==> src/rtl/maze_walker_dp.sv <==
// Maze-walker datapath: current cell, neighbour/edge logic, visited-cell LIFO.
// Define MAZE_PATH_READOUT_EN to stream the final path out on the path_* port.
module maze_walker_dp #(
  parameter int CW    = 4,
  parameter int DEPTH = 16,
  parameter int SPW   = $clog2(DEPTH) + 1
) (
  input  logic          clk,
  input  logic          rst,
  input  logic          step,
  input  logic          back,
  input  logic          done,
  input  logic [1:0]    dir,
  output logic [CW-1:0] cur_x,
  output logic [CW-1:0] cur_y,
  output logic [CW-1:0] nxt_x,
  output logic [CW-1:0] nxt_y,
  output logic          edge_hit,
  output logic          stk_empty,
  output logic          stk_full,
  output logic [SPW-1:0] stk_cnt,
  output logic          ovf_err,
  output logic          unf_err,
  output logic          frozen,
  output logic          path_valid,
  output logic          path_last,
  input  logic          path_ready,
  output logic [CW-1:0] path_x,
  output logic [CW-1:0] path_y
);
  localparam int AW = $clog2(DEPTH);

  typedef enum logic [1:0] {WALK, DUMP, HOLD} state_t;
  state_t state_q, state_d;

  logic [2*CW-1:0] stk [DEPTH];
  logic [SPW-1:0]  cnt;
  logic            axis_x, inc;
  logic [CW-1:0]   sel, mv;
  logic            push, pop, set_ovf, set_unf;

  // Odd-parity directions move along x; dir[0] selects increment.
  assign axis_x   = dir[1] ^ dir[0];
  assign inc      = dir[0];
  assign sel      = axis_x ? cur_x : cur_y;
  assign mv       = inc ? sel + 1'b1 : sel - 1'b1;
  assign nxt_x    = axis_x ? mv : cur_x;
  assign nxt_y    = axis_x ? cur_y : mv;
  assign edge_hit = inc ? (sel == {CW{1'b1}}) : (sel == '0);

  assign stk_cnt   = cnt;
  assign stk_empty = (cnt == '0);
  assign stk_full  = (cnt == SPW'(DEPTH));
  assign frozen    = (state_q != WALK);

`ifdef MAZE_PATH_READOUT_EN
  logic [SPW-1:0] rd_idx;
  logic           rd_cur;
  logic [2*CW-1:0] rd_ent;

  // Beats 0..cnt-1 come from the stack, beat cnt is the frozen current cell.
  assign rd_cur     = (rd_idx == cnt);
  assign rd_ent     = stk[AW'(rd_idx)];
  assign path_valid = (state_q == DUMP);
  assign path_last  = path_valid && rd_cur;
  assign path_x     = !path_valid ? '0 : rd_cur ? cur_x : rd_ent[2*CW-1:CW];
  assign path_y     = !path_valid ? '0 : rd_cur ? cur_y : rd_ent[CW-1:0];

  always_ff @(posedge clk or negedge rst) begin
    if (!rst)                             rd_idx <= '0;
    else if (path_valid && path_ready)    rd_idx <= rd_idx + 1'b1;
  end
`else
  logic unused_rdy;
  assign unused_rdy = path_ready;
  assign path_valid = 1'b0;
  assign path_last  = 1'b0;
  assign path_x     = '0;
  assign path_y     = '0;
`endif

  always_comb begin
    state_d = state_q;
    push    = 1'b0;
    pop     = 1'b0;
    set_ovf = 1'b0;
    set_unf = 1'b0;
    case (state_q)
      WALK: begin
        if (done) begin
`ifdef MAZE_PATH_READOUT_EN
          state_d = DUMP;
`else
          state_d = HOLD;
`endif
        end else if (back) begin
          if (!stk_empty) pop     = 1'b1;
          else            set_unf = 1'b1;
        end else if (step && !edge_hit) begin
          if (stk_full) set_ovf = 1'b1;
          else          push    = 1'b1;
        end
      end
      DUMP: begin
`ifdef MAZE_PATH_READOUT_EN
        if (path_last && path_ready) state_d = HOLD;
`else
        state_d = HOLD;
`endif
      end
      default: state_d = HOLD;
    endcase
  end

  always_ff @(posedge clk or negedge rst) begin
    if (!rst) begin
      state_q <= WALK;
      cur_x   <= '0;
      cur_y   <= '0;
      cnt     <= '0;
      ovf_err <= 1'b0;
      unf_err <= 1'b0;
    end else begin
      state_q <= state_d;
      if (set_ovf) ovf_err <= 1'b1;
      if (set_unf) unf_err <= 1'b1;
      if (push) begin
        cur_x <= nxt_x;
        cur_y <= nxt_y;
        cnt   <= cnt + 1'b1;
      end else if (pop) begin
        {cur_x, cur_y} <= stk[AW'(cnt - 1'b1)];
        cnt            <= cnt - 1'b1;
      end
    end
  end

  // Storage needs no reset: only entries below cnt are ever read.
  always_ff @(posedge clk) begin
    if (push) stk[AW'(cnt)] <= {cur_x, cur_y};
  end
endmodule
==> config.mk <==
export PLATFORM = asap7
export DESIGN_NAME = maze_walker_dp
export DESIGN_NICKNAME = d
export VERILOG_FILES = /design/src/rtl/maze_walker_dp.sv
export SDC_FILE = /design/constraint.sdc
export NUM_CORES = 1
export LEC_CHECK = 0
export BUFFER_PORTS_ARGS = -buffer_cell BUFx2_ASAP7_75t_R
export CAP_MARGIN = 20
export CORE_AREA = 2.5 2.5 20.1 23.8
export CORNER = BC
export CTS_CLUSTER_SIZE = 28
export DETAILED_ROUTE_END_ITERATION = 8
export DIE_AREA = 0 0 22.6 26.3
export PLACE_DENSITY = 0.59
export SLEW_MARGIN = 20
export SYNTH_ARGS = -nofsm -noshare
export SYNTH_HDL_FRONTEND = slang
export SYNTH_SLANG_ARGS = --single-unit
==> constraint.sdc <==
# times in ps, capacitances in fF
create_clock -name clk -period 280 [get_ports clk]
set_clock_uncertainty 10 [all_clocks]
set_input_delay 14 -clock clk [delete_from_list [all_inputs] [get_ports clk]]
set_output_delay 14 -clock clk [all_outputs]
set_load 10 [all_outputs]
# After elaboration in Yosys (flattened, before gate mapping)

Memories as Yosys holds them, arrays and structs flattened.
Cells that the tools add are included.

Register bits after elaboration: 17
Memory bits (writable): 128
Input port bits: 8
Output and inout port bits: 37
Word-level logic and storage cells: 55
Memories kept: 1

Add/subtract/negate cells: 4
Eq/ne operators: 3
Muxes and demuxes: 33
Bitwise logic cells: 1
Reduce and logical (&&, ||, !) cells: 7

Memory list:

| memory | depth | bits a word | rd ports | clocked after memory_dff | wr ports | line | source |
|---|---|---|---|---|---|---|---|
| stk    | 16    | 8           | 1        | 0                        | 1        | 36   | `logic [2*CW-1:0] stk [DEPTH];` |

Operators by type and width:

| operator              | number |
|---|---|
| $mux W4               | 8 |
| $mux W1               | 21 |
| $mux W5               | 2 |
| $add A5 B1 Y5 const B | 1 |
| $eq A5 B5 Y1 const B  | 1 |
| $logic_not A5 Y1      | 1 |
| $sub A5 B1 Y5 const B | 1 |
| $add A4 B1 Y4 const B | 1 |
| $eq A4 B4 Y1 const B  | 1 |
| $logic_not A4 Y1      | 1 |
| $mux W2               | 2 |
| $reduce_bool A2 Y1    | 2 |
| $sub A4 B1 Y4 const B | 1 |
| $logic_not A2 Y1      | 1 |
| $ne A2 B2 Y1 const B  | 1 |
| $logic_and A1 B1 Y1   | 1 |
| $logic_not A1 Y1      | 1 |
| $xor A1 B1 Y1         | 1 |

# Longest topological paths before layout

Gate-level depths: netlist of the first run.

Depth in word-level cells: 12
Gate-level depth with buffers: 11
Gate-level depth less buffers: 8

# Least setup slack after synthesis of the first run

No wires, ideal clock.

Path kind: flip-flop to flip-flop
Start point: register cur_x[2]
End point: memory stk[1][5] (netlist bit)
Setup time: 15.0 ps
Arrival time: 277.1 ps
Required time: 255.0 ps
Setup slack: -22.1 ps
Cell stages (with the launch flop): 12
Path buffers: 4
Clock period less this slack: 302.1 ps
Cell sequence: DFFASRHQNx1 -> BUFx6f -> INVx1 -> OR3x2 -> AO222x2 -> OA211x2 -> BUFx6f -> AND3x1 -> BUFx2 -> BUFx3 -> NAND2x1 -> OA21x2

Word-level cells in the longest chain between the ends: 11
Elaborated cells between the ends (all ways): 12
Classes of those cells: eq/ne (1); mux (8); reduce/logical (3)

RTL lines:

| what                                             | line | source |
|---|---|---|
| start, declared                                  | 14   | `output logic [CW-1:0] cur_x,` |
| start signal, assigned                           | 128  | `cur_x <= nxt_x;` |
| start signal, assigned                           | 132  | `{cur_x, cur_y} <= stk[AW'(cnt - 1'b1)];` |
| $mux W4 *                                        | 45   | `assign sel = axis_x ? cur_x : cur_y;` |
| $eq A4 B4 Y1 or $logic_not A4 Y1 (tied branches) | 49   | `assign edge_hit = inc ? (sel == {CW{1'b1}}) : (sel == '0);` |
| $mux W1 *                                        | 49   |  |
| $logic_not A1 Y1 *                               | 99   | `end else if (step && !edge_hit) begin` |
| $logic_and A1 B1 Y1 *                            | 99   |  |
| $mux W1 *                                        | 99   |  |
| $mux W1 *                                        | 96   | `end else if (back) begin` |
| $mux W1 *                                        | 90   | `if (done) begin` |
| $mux W1 *                                        | 88   | `case (state_q)` |
| $mux W1 *                                        | 140  | `if (push) stk[AW'(cnt)] <= {cur_x, cur_y};` |
| $mux W1 (implied by the code) *                  | 140  |  |
| end, declared                                    | 36   |  |

Mark *: on every way between the ends. The rest lies on a longest branch, timed or not.

# Final worst setup path of the first run

Start point: register cur_x[1]
End point: output port nxt_y[2]

Word-level cells in the longest chain between the ends: 4
Elaborated cells between the ends (all ways): 5
Classes of those cells: add/sub (2); mux (3)

RTL lines:

| what                                           | line | source |
|---|---|---|
| $mux W4 *                                      | 45   |  |
| $sub A4 B1 Y4 or $add A4 B1 Y4 (tied branches) | 46   | `assign mv = inc ? sel + 1'b1 : sel - 1'b1;` |
| $mux W4 *                                      | 46   |  |
| $mux W4 *                                      | 48   | `assign nxt_y = axis_x ? cur_y : mv;` |
| end, declared                                  | 17   | `output logic [CW-1:0] nxt_y,` |

Marks and branches as above.

==> results of run 1 <==
[layer usage]
metal / share of wire [%] / vias up / track usage, %
M7: 0 / - / 0
M6: 0 / 0 / 0
M5: 1.4 / 0 / 1.06
M4: 8.5 / 27 / 2.08
M3: 52 / 261 / 10.6
M2: 38 / 4207 / 10.6
M1: - / 2943 / -
[worst paths after layout]
kind,startpoint,endpoint,slack (ps)
setup / recovery,cur_x[1]$_DFFE_PN0P_,nxt_y[2],-12
min in group asynchronous,rst,cur_y[0]$_DFFE_PN0P_,12
hold / removal,step,ovf_err$_DFFE_PN0P_,5
max in group asynchronous,rst,cur_y[1]$_DFFE_PN0P_,205
hold reg to reg,stk[13][5]$_DFFE_PP_,stk[13][5]$_DFFE_PP_,25
setup reg to reg,cur_x[1]$_DFFE_PN0P_,cur_x[1]$_DFFE_PN0P_,-0.08
[stage by stage]
stage / instance area [µm²] / setup WS [ps]
2_1_floorplan: 111 / 0.563
3_3_place_gp: 116 / 7.57
3_5_place_dp: 116 / 6.20
4_1_cts: 124 / -17.7
5_1_grt: 125 / -21.2
6_report: 125 / -11.6
[report_power, final]
part / switching [µW] / total [µW] / internal [µW]
Combinational: 65.5 / 107 / 41.7
Clock: 303 / 826 / 523
Sequential: 0 / 744 / 744
[kinds of logic (layout without fill, tap and decap cells)]
family | after synthesis | count (layout) | synth area share, %
DFF | 144 | 144 | 39.4
AOI/OAI and AO/OA | 247 | 247 | 24.8
buffers and inverters | 160 | 219 | 9.39
xor gates and xnor gates | 15 | 15 | 2.22
and+or+nand+nor | 293 | 293 | 24.0
adders and majority gates | 1 | 1 | 0.185
other | 2 | 26 | 0.0794
[registers in the layout, summed over array words and instances (netlist names)]
| name | cells |
|---|---|
| stk | 128 |
| stk_cnt | 5 |
| cur_x | 4 |
| cur_y | 4 |
| ovf_err | 1 |
| state_q | 1 |
| unf_err | 1 |
[critical path, cell delays in order, from the launching register on]
cell and delay, ps:
DFFASRHQNx1 54, INVx4 8, BUFx6f 13, OA21x2 18, FAx1 25, AND3x1 23
AO21x1 13, XNOR2x2 28, BUFx6f 17
[synthesized netlist by cell type (all sizes together)]
cell type,instances
AO21,25
FA,1
INV,84
TIELO,1
OA21,84
OR3,33
AOI21,57
AND3,28
AO22,3
TIEHI,1
OAI21,4
DFFHQN,128
XOR2,1
AND2,71
AO221,5
BUF,76
AO32,2
OR2,5
AOI211,1
NAND2,148
AO222,3
OA211,63
XNOR2,14
DFFASRHQN,16
NOR2,7
AND4,1
[layout make-up]
class                   count  area [µm²]  share of cell area [%]
multi-input cells         556        56.6                    45.4
flip-flops and latches    144        43.4                    34.8
inverters                  84        3.89                    3.12
tie cells                  26        1.14                   0.911
clock inverters             1      0.0729                  0.0584
clock buffers              30        5.41                    4.33
well taps                 156        4.55                    3.64
repair buffers            104        9.74                    7.80
[timing repair]
action	CTS	global route
pin swaps	10	4
hold buffers	16	1
setup buffers	7	3
setup endpoints to repair	6	20
hold endpoints to repair	20	1
resized for setup	29	6
==> out/metrics.yaml, run 1 <==
setup_path:
  cp_max_fo: 3
  worst-setup-path-type: "register to primary output"
  r2r_cells: 9
  start_kind: "register"
  cp.required_ps: 256
  arrival_ps: 268
  setup.worst_path.end_class: "primary output"
clock_network:
  root_buffer: "BUFx4"
  cts_buffers: 17
  clkLatencyLatePin_ps: 64
  clock_path_buffers: 2
  cts_tree: "built"
  clk_pin_slew_ps: 12
  cts.sinks: 144
  htree_levels: 4
routing:
  wl_m3_um: 1270
  drtIter0Drc: 151
  routedWlPerCell_um: 2.23
  dr.pass1.iters: 3
  routed_wl_um: 2450
  via_per_inst: 6.76
  wl_m4_um: 209
  drc: 0
  vias: 7438
  postRouteAntennaNets: 0
  drt-m2-wl_um: 935
sta:
  setup_viol: 7
  fin_crit_sh_pct: 104
  worst_slew_pin_slew_ps: 69.3
  rsz0062_at_grt: "yes"
  hold_slack_ps: 5.18
  hold_violations: 0
  max_clock_freq_mhz: 3430
  fin_crit_ps: 292
  fin_ws_ps: -11.6
  slew_headroom_pct: 78.3
  drv_slew: 0
  setup_tns_ps: -44.7
placed_design:
  dpl.cell_count: 1044
  dpl.hpwl_um: 1690
  io_buffers: 33
  gp_congestion: 0.535
synthesis:
  synth.cell_area_um2: 110
  synth_area_leader_cell: "DFFHQNx1"
  synth_seq_cells: 144
  synth_cells: 862
  synth_top_area_share_pct: 33.9
  syn_area_per_cell_um2: 0.128
  yosysUniqueCellTypes: 39
  ys_warn_count: 1
  seq_area_frac_synth_pct: 39.4
  synthTopCellsByArea: "DFFHQNx1 34%, NAND2x1 11%, OA21x2 7.8%"
grt:
  track_usage_pct: 5.03
  grt_pass1_vias: 6741
  grt_max_degree: 38
  grt-ovfl-total: 0
  grt_pass1_wl_um: 3720
die:
  die_area_um2: 594
  die_w_um: 22.6
  ios: 45
  die_h_um: 26.3
  floorplan.initialDensity_pct: 29.8
  placementRows: 78
  core_area_um2: 370
final_layout:
  fill_cells: 1733
  final_cell_mix: "139 x NAND2x1, 128 x DFFHQNx1, 84 x OA21x2, 77 x INVx1, 67 x AND2x2"
  layout_commonest_cell: "NAND2x1"
  final_core_util_pct: 33.8
  antennaDiodeCount: 0
  stdcell_count: 1101
  area_delta_synth_final_pct: 13.3
  drive_gt1_share_pct: 42.9
  nNetsFinal: 942
power:
  total_power_uw: 1680
  vdd.ir_drop.worst_mv: 4.52
  p_leak_uw: 0.0977
  p_per_area_nw_per_um2: 13400
hold_path:
  hold_depth: 5
  hp-class: "input pin to register"
job:
  max_cap_violations: 0
run_status:
  status: "complete, but fails checks"
  violations: "negative setup slack"
No activity file was read; power rests on OpenSTA's default activity.
==> run 2: changes to the inputs <==
--- a/config.mk
+++ b/config.mk
@@ -13,6 +13,8 @@
 export DETAILED_ROUTE_END_ITERATION = 8
 export DIE_AREA = 0 0 22.6 26.3
 export PLACE_DENSITY = 0.59
+export RECOVER_POWER = 50
+export SETUP_SLACK_MARGIN = 20.0
 export SLEW_MARGIN = 20
 export SYNTH_ARGS = -nofsm -noshare
 export SYNTH_HDL_FRONTEND = slang
==> run 2 against run 1 <==
Effect of this change: design area increased by 7.7%; the flow still finishes with violations (negative setup slack); fmax is 0.22% higher; worst setup slack better by 0.65 ps; sequential power about the same; combinational power barely moved; critical path depth rose by 1; hold slack worse by 1.3 ps; register-to-register slack got worse by 3 ps.
==> out/metrics.yaml, run 2 (same netlist as run 1, synthesis figures left out) <==
power:
  vdd.ir_drop.worst_mv: 4.63
  p_leak_uw: 0.111
  p_per_area_nw_per_um2: 12400
  total_power_uw: 1670
grt:
  grt_max_degree: 40
  grt-ovfl-total: 0
  track_usage_pct: 5.11
  grt_pass1_vias: 6896
  grt_pass1_wl_um: 3810
clock_network:
  cts_tree: "built"
  cts_buffers: 17
  clock_path_buffers: 2
  cts.sinks: 144
  root_buffer: "BUFx4"
  clk_pin_slew_ps: 12
  clkLatencyLatePin_ps: 62
  htree_levels: 4
routing:
  drtIter0Drc: 159
  routedWlPerCell_um: 2.39
  via_per_inst: 6.82
  vias: 7764
  drc: 0
  dr.pass1.iters: 4
  routed_wl_um: 2720
  postRouteAntennaNets: 0
die:
  core_area_um2: 370
  die_w_um: 22.6
  floorplan.initialDensity_pct: 29.8
  die_area_um2: 594
  placementRows: 78
  die_h_um: 26.3
  ios: 45
final_layout:
  fill_cells: 1700
  top_register: "stk"
  final_cell_mix: "128 x DFFHQNx1, 90 x NAND2x1, 84 x OA21x2, 77 x INVx1, 66 x BUFx2"
  drive_gt1_share_pct: 50.8
  largest_reg_flops: 128
  final_core_util_pct: 36.4
  area_delta_synth_final_pct: 22.0
  antennaDiodeCount: 0
  layout_commonest_cell: "DFFHQNx1"
  nNetsFinal: 979
job:
  max_cap_violations: 0
run_status:
  status: "complete, but fails checks"
  violations: "negative setup slack"
setup_path:
  r2r_cells: 10
  setup.worst_path.end_class: "primary output"
  r2r_slack_ps: -3
  arrival_ps: 267
  r2r-end: "stk[1][3]$_DFFE_PP_"
  start_kind: "register"
  cp_max_fo: 3
  cp.required_ps: 256
  worst-setup-path-type: "register to primary output"
  r2r-start: "cur_x[2]$_DFFE_PN0P_"
sta:
  drv_slew: 0
  hold_slack_ps: 3.89
  worst_slew_pin_slew_ps: 95.2
  setup_viol: 10
  fin_crit_ps: 291
  rsz0062_at_grt: "yes"
  slew_headroom_pct: 70.3
  setup_tns_ps: -49.7
  hold_violations: 0
  fin_crit_sh_pct: 104
  max_clock_freq_mhz: 3440
  fin_ws_ps: -10.9
hold_path:
  hp-class: "input pin to async pin"
placed_design:
  io_buffers: 33
  gp_congestion: 0.557
  dpl.hpwl_um: 1690
run 2: per-stage QoR:
step | cells | instance area, µm² | worst slack (ps)
5_1_grt | 1139 | 134 | -18.8
6_report | 1139 | 134 | -10.9
2_1_floorplan | 886 | 113 | 12.0
3_3_place_gp | 1048 | 117 | 16.5
4_1_cts | 1114 | 127 | -19.7
3_5_place_dp | 1048 | 117 | 16.3
run 2: critical path, cell delays in order, from the launching register on:
cell	delay [ps]
DFFASRHQNx1	42
BUFx6f	17
BUFx3	14
OR3x2	23
AO22x2	21
BUFx6f	14
NAND2x2	6
XNOR2x2	28
AO21x1	19
BUFx6f	17
run 2: layout make-up:
cell class | instances | area [µm²] | share of cell area, %
tie | 26 | 1.14 | 0.846
clock buffer | 26 | 5.02 | 3.73
clock inverter | 6 | 0.496 | 0.369
multi-input combinational | 559 | 61.6 | 45.8
tap | 156 | 4.55 | 3.38
timing repair buffer | 138 | 14.1 | 10.5
sequential | 144 | 43.4 | 32.3
inverter | 84 | 4.11 | 3.06
run 2: timing repair:
action | CTS | global route
pin swaps | 11 | 52
setup buffers | 17 | 13
endpoints found under the hold margin | 22 | 0
cloned | 1 | 12
endpoints found under the setup margin | 24 | 99
gates resized for setup | 36 | 116
hold buffers | 16 | 0
run 2: worst max path at each step:
stage | startpoint | endpoint | slack (ps) | depth (start not counted)
6_report | cur_x[1]$_DFFE_PN0P_ | nxt_y[3] | -11 | 9
4_1_cts | cur_x[2]$_DFFE_PN0P_ | nxt_y[3] | -20 | 8
2_1_floorplan | cur_x[0]$_DFFE_PN0P_ | stk_cnt[2]$_DFFE_PN0P_ | 12 | 11
3_5_place_dp | cur_y[1]$_DFFE_PN0P_ | nxt_x[1] | 16 | 7
3_3_place_gp | cur_x[0]$_DFFE_PN0P_ | stk[15][1]$_DFFE_PP_ | 16 | 8
5_1_grt | cur_x[1]$_DFFE_PN0P_ | nxt_y[2] | -19 | 9
run 2: power breakdown:
| part | switching, µW | leakage (µW) | internal [µW] |
|---|---|---|---|
| clock | 317 | 0.00506 | 504 |
| sequential | 0 | 0.0202 | 744 |
| combinational | 64.9 | 0.0857 | 41.6 |
| total | 382 | 0.111 | 1290 |
run 2: per-layer routing:
metal	global-route usage [%]	wire, µm	share of wire [%]	vias to the layer above
M1	-	-	-	3023
M2	10.7	1010	37	4378
M4	2.05	243	8.9	26
M3	10.8	1430	53	337
M7	0	0	0	-
M6	0	0	0	0
M5	1.02	33	1.2	0
==> run 3: changes to the inputs <==
--- a/config.mk
+++ b/config.mk
@@ -7,12 +7,12 @@
 export LEC_CHECK = 0
 export BUFFER_PORTS_ARGS = -buffer_cell BUFx2_ASAP7_75t_R
 export CAP_MARGIN = 20
-export CORE_AREA = 2.5 2.5 20.1 23.8
+export CORE_AREA = 2.5 2.5 16.2 16.4
 export CORNER = BC
 export CTS_CLUSTER_SIZE = 28
 export DETAILED_ROUTE_END_ITERATION = 8
-export DIE_AREA = 0 0 22.6 26.3
-export PLACE_DENSITY = 0.59
+export DIE_AREA = 0 0 18.7 18.9
+export PLACE_DENSITY = 0.91
 export RECOVER_POWER = 50
 export SETUP_SLACK_MARGIN = 20.0
 export SLEW_MARGIN = 20
==> run 3 against run 2 <==
Effect of this change: the flow still finishes with violations (negative setup slack); register-to-register slack got worse by 7 ps; worst setup slack got worse by 14 ps; clock-buffer cell count increased by 2; core utilization up 37 points; non-clock buffer count down 1; sequential cell count is the same; largest cell class unchanged; highest routed layer is now M7.
==> out/metrics.yaml, run 3 (same netlist as run 1, synthesis figures left out) <==
run_status:
  status: "complete, but fails checks"
  violations: "negative setup slack"
placed_design:
  gp_congestion: 0.591
  dpl.cell_count: 985
  io_buffers: 33
  dpl.hpwl_um: 1580
setup_path:
  start_kind: "register"
  startpoint: "cur_y[0]$_DFFE_PN0P_"
  r2r-start: "cur_x[1]$_DFFE_PN0P_"
  worst-setup-path-type: "register to primary output"
  worstPathCellList: "INVx5, BUFx6f, OA21x2, FAx1, AND3x1, AO21x1, XNOR2x2, BUFx6f"
  critPathBufInv: 3
  setup.worst_path.end_class: "primary output"
  crit_slowest_cell: "DFFASRHQNx1"
  max_stage_delay_ps: 59
  cp.required_ps: 256
  crit_family: "flip-flops"
  cp_max_fo: 4
  critPathMostFrequentCell: "BUFx6f"
  arrival_ps: 280
clock_network:
  root_buffer: "BUFx4"
  cts.sinks: 144
  htree_levels: 4
  cts_tree: "built"
  cts_buffers: 17
  clock_path_buffers: 2
  clk_pin_slew_ps: 15
  clkLatencyLatePin_ps: 64
job:
  max_cap_violations: 0
routing:
  routedWlPerCell_um: 3.14
  drtIter0Drc: 292
  postRouteAntennaNets: 0
  drt-m2-wl_um: 881
  wl_m3_um: 1790
  wl_m4_um: 518
  drc: 0
  vias: 9165
  routed_wl_um: 3400
  via_per_inst: 8.46
  dr.pass1.iters: 4
final_layout:
  antennaDiodeCount: 0
  drive_gt1_share_pct: 49.9
  multi_input_area_um2: 62.4
  top_register: "stk"
  layout_commonest_cell: "DFFHQNx1"
  fill_cells: 607
  largest_reg_flops: 128
  ff_latch_area_um2: 43.4
  final_cell_mix: "128 x DFFHQNx1, 102 x NAND2x1, 84 x OA21x2, 76 x INVx1, 63 x OA211x2"
  nNetsFinal: 979
  stdcell_count: 1083
  area_delta_synth_final_pct: 22.3
hold_path:
  hp-class: "input pin to async pin"
die:
  die_w_um: 18.7
  floorplan.initialDensity_pct: 59.7
  core_area_um2: 184
  ios: 45
  placementRows: 50
  die_h_um: 18.9
  die_area_um2: 353
sta:
  slew_headroom_pct: 74.7
  setup_viol: 60
  fin_crit_sh_pct: 109
  hold_slack_ps: 7.20
  setup_tns_ps: -299
  hold_violations: 0
  worst_slew_pin_slew_ps: 81.1
  fin_crit_ps: 304
  fin_ws_ps: -24.5
  max_clock_freq_mhz: 3280
  rsz0062_at_grt: "yes"
  drv_slew: 0
power:
  vdd.ir_drop.worst_mv: 5.46
  p_per_area_nw_per_um2: 13400
  p_leak_uw: 0.114
grt:
  grt_pass1_wl_um: 4300
  grt_pass1_vias: 7654
  track_usage_pct: 9.62
  grt-ovfl-total: 0
  grt_max_degree: 35
-- run 3: metal layers --
metal | GRT usage [%] | vias to the layer above | share of wire [%]
M4 | 2.48 | 193 | 15
M1 | - | 3024 | -
M2 | 19.5 | 4794 | 26
M5 | 3.51 | 4 | 6.0
M6 | 0 | 4 | 0
M7 | 0 | - | 0.15
M3 | 20.9 | 1146 | 53
-- run 3: repair_timing --
action / in CTS / in global routing
endpoints found under the hold margin: 20 / 0
hold buffers: 14 / 0
cloned: 9 / 5
gates resized for setup: 116 / 53
pin swaps: 27 / 22
setup buffers: 15 / 23
setup endpoints to repair: 114 / 136
-- run 3: cell type report --
cell class,count,area share (%)
inverters,84,3.06
well taps,100,2.16
clock buffers,28,4.45
repair buffers,137,10.8
multi-input cells,560,46.3
tie cells,26,0.844
flip-flops and latches,144,32.2
clock inverters,4,0.216
-- run 3: path summary, 6_finish.rpt --
check / endpoint / slack [ps] / cells after the start
hold / removal: state_q[1]$_DFFE_PN0P_ / 7 / 6
setup / recovery: nxt_y[2] / -24 / 8
max in group asynchronous: cur_x[1]$_DFFE_PN0P_ / 235 / 6
setup reg to reg: stk[8][6]$_DFFE_PP_ / -10 / 10
min in group clk: ovf_err$_DFFE_PN0P_ / 9 / 5
hold reg to reg: stk[13][1]$_DFFE_PP_ / 25 / 1
-- run 3: tightest hold or removal path: stages --
cell and delay, ps:
BUFx2 10, BUFx2 12, BUFx2 12, BUFx2 12, BUFx2 12, BUFx2 31
-- run 3: per-stage QoR --
stage | total power [µW] | utilization (%) | setup slack [ps] | cell area (µm²)
2_1_floorplan | 839 | - | 12.0 | 113
3_3_place_gp | 852 | 62.0 | 2.00 | 114
3_5_place_dp | 853 | 62.0 | 0.610 | 114
4_1_cts | 1770 | 70.3 | -10.6 | 130
5_1_grt | 1820 | 73.1 | -29.3 | 135
6_report | 1800 | 73.1 | -24.5 | 135
-- run 3: power by group --
| group | internal [µW] | total, µW | switching, µW |
|---|---|---|---|
| Sequential | 743 | 743 | 0 |
| Combinational | 43.9 | 115 | 70.6 |
| Clock | 607 | 942 | 335 |
| Total | 1390 | 1800 | 406 |
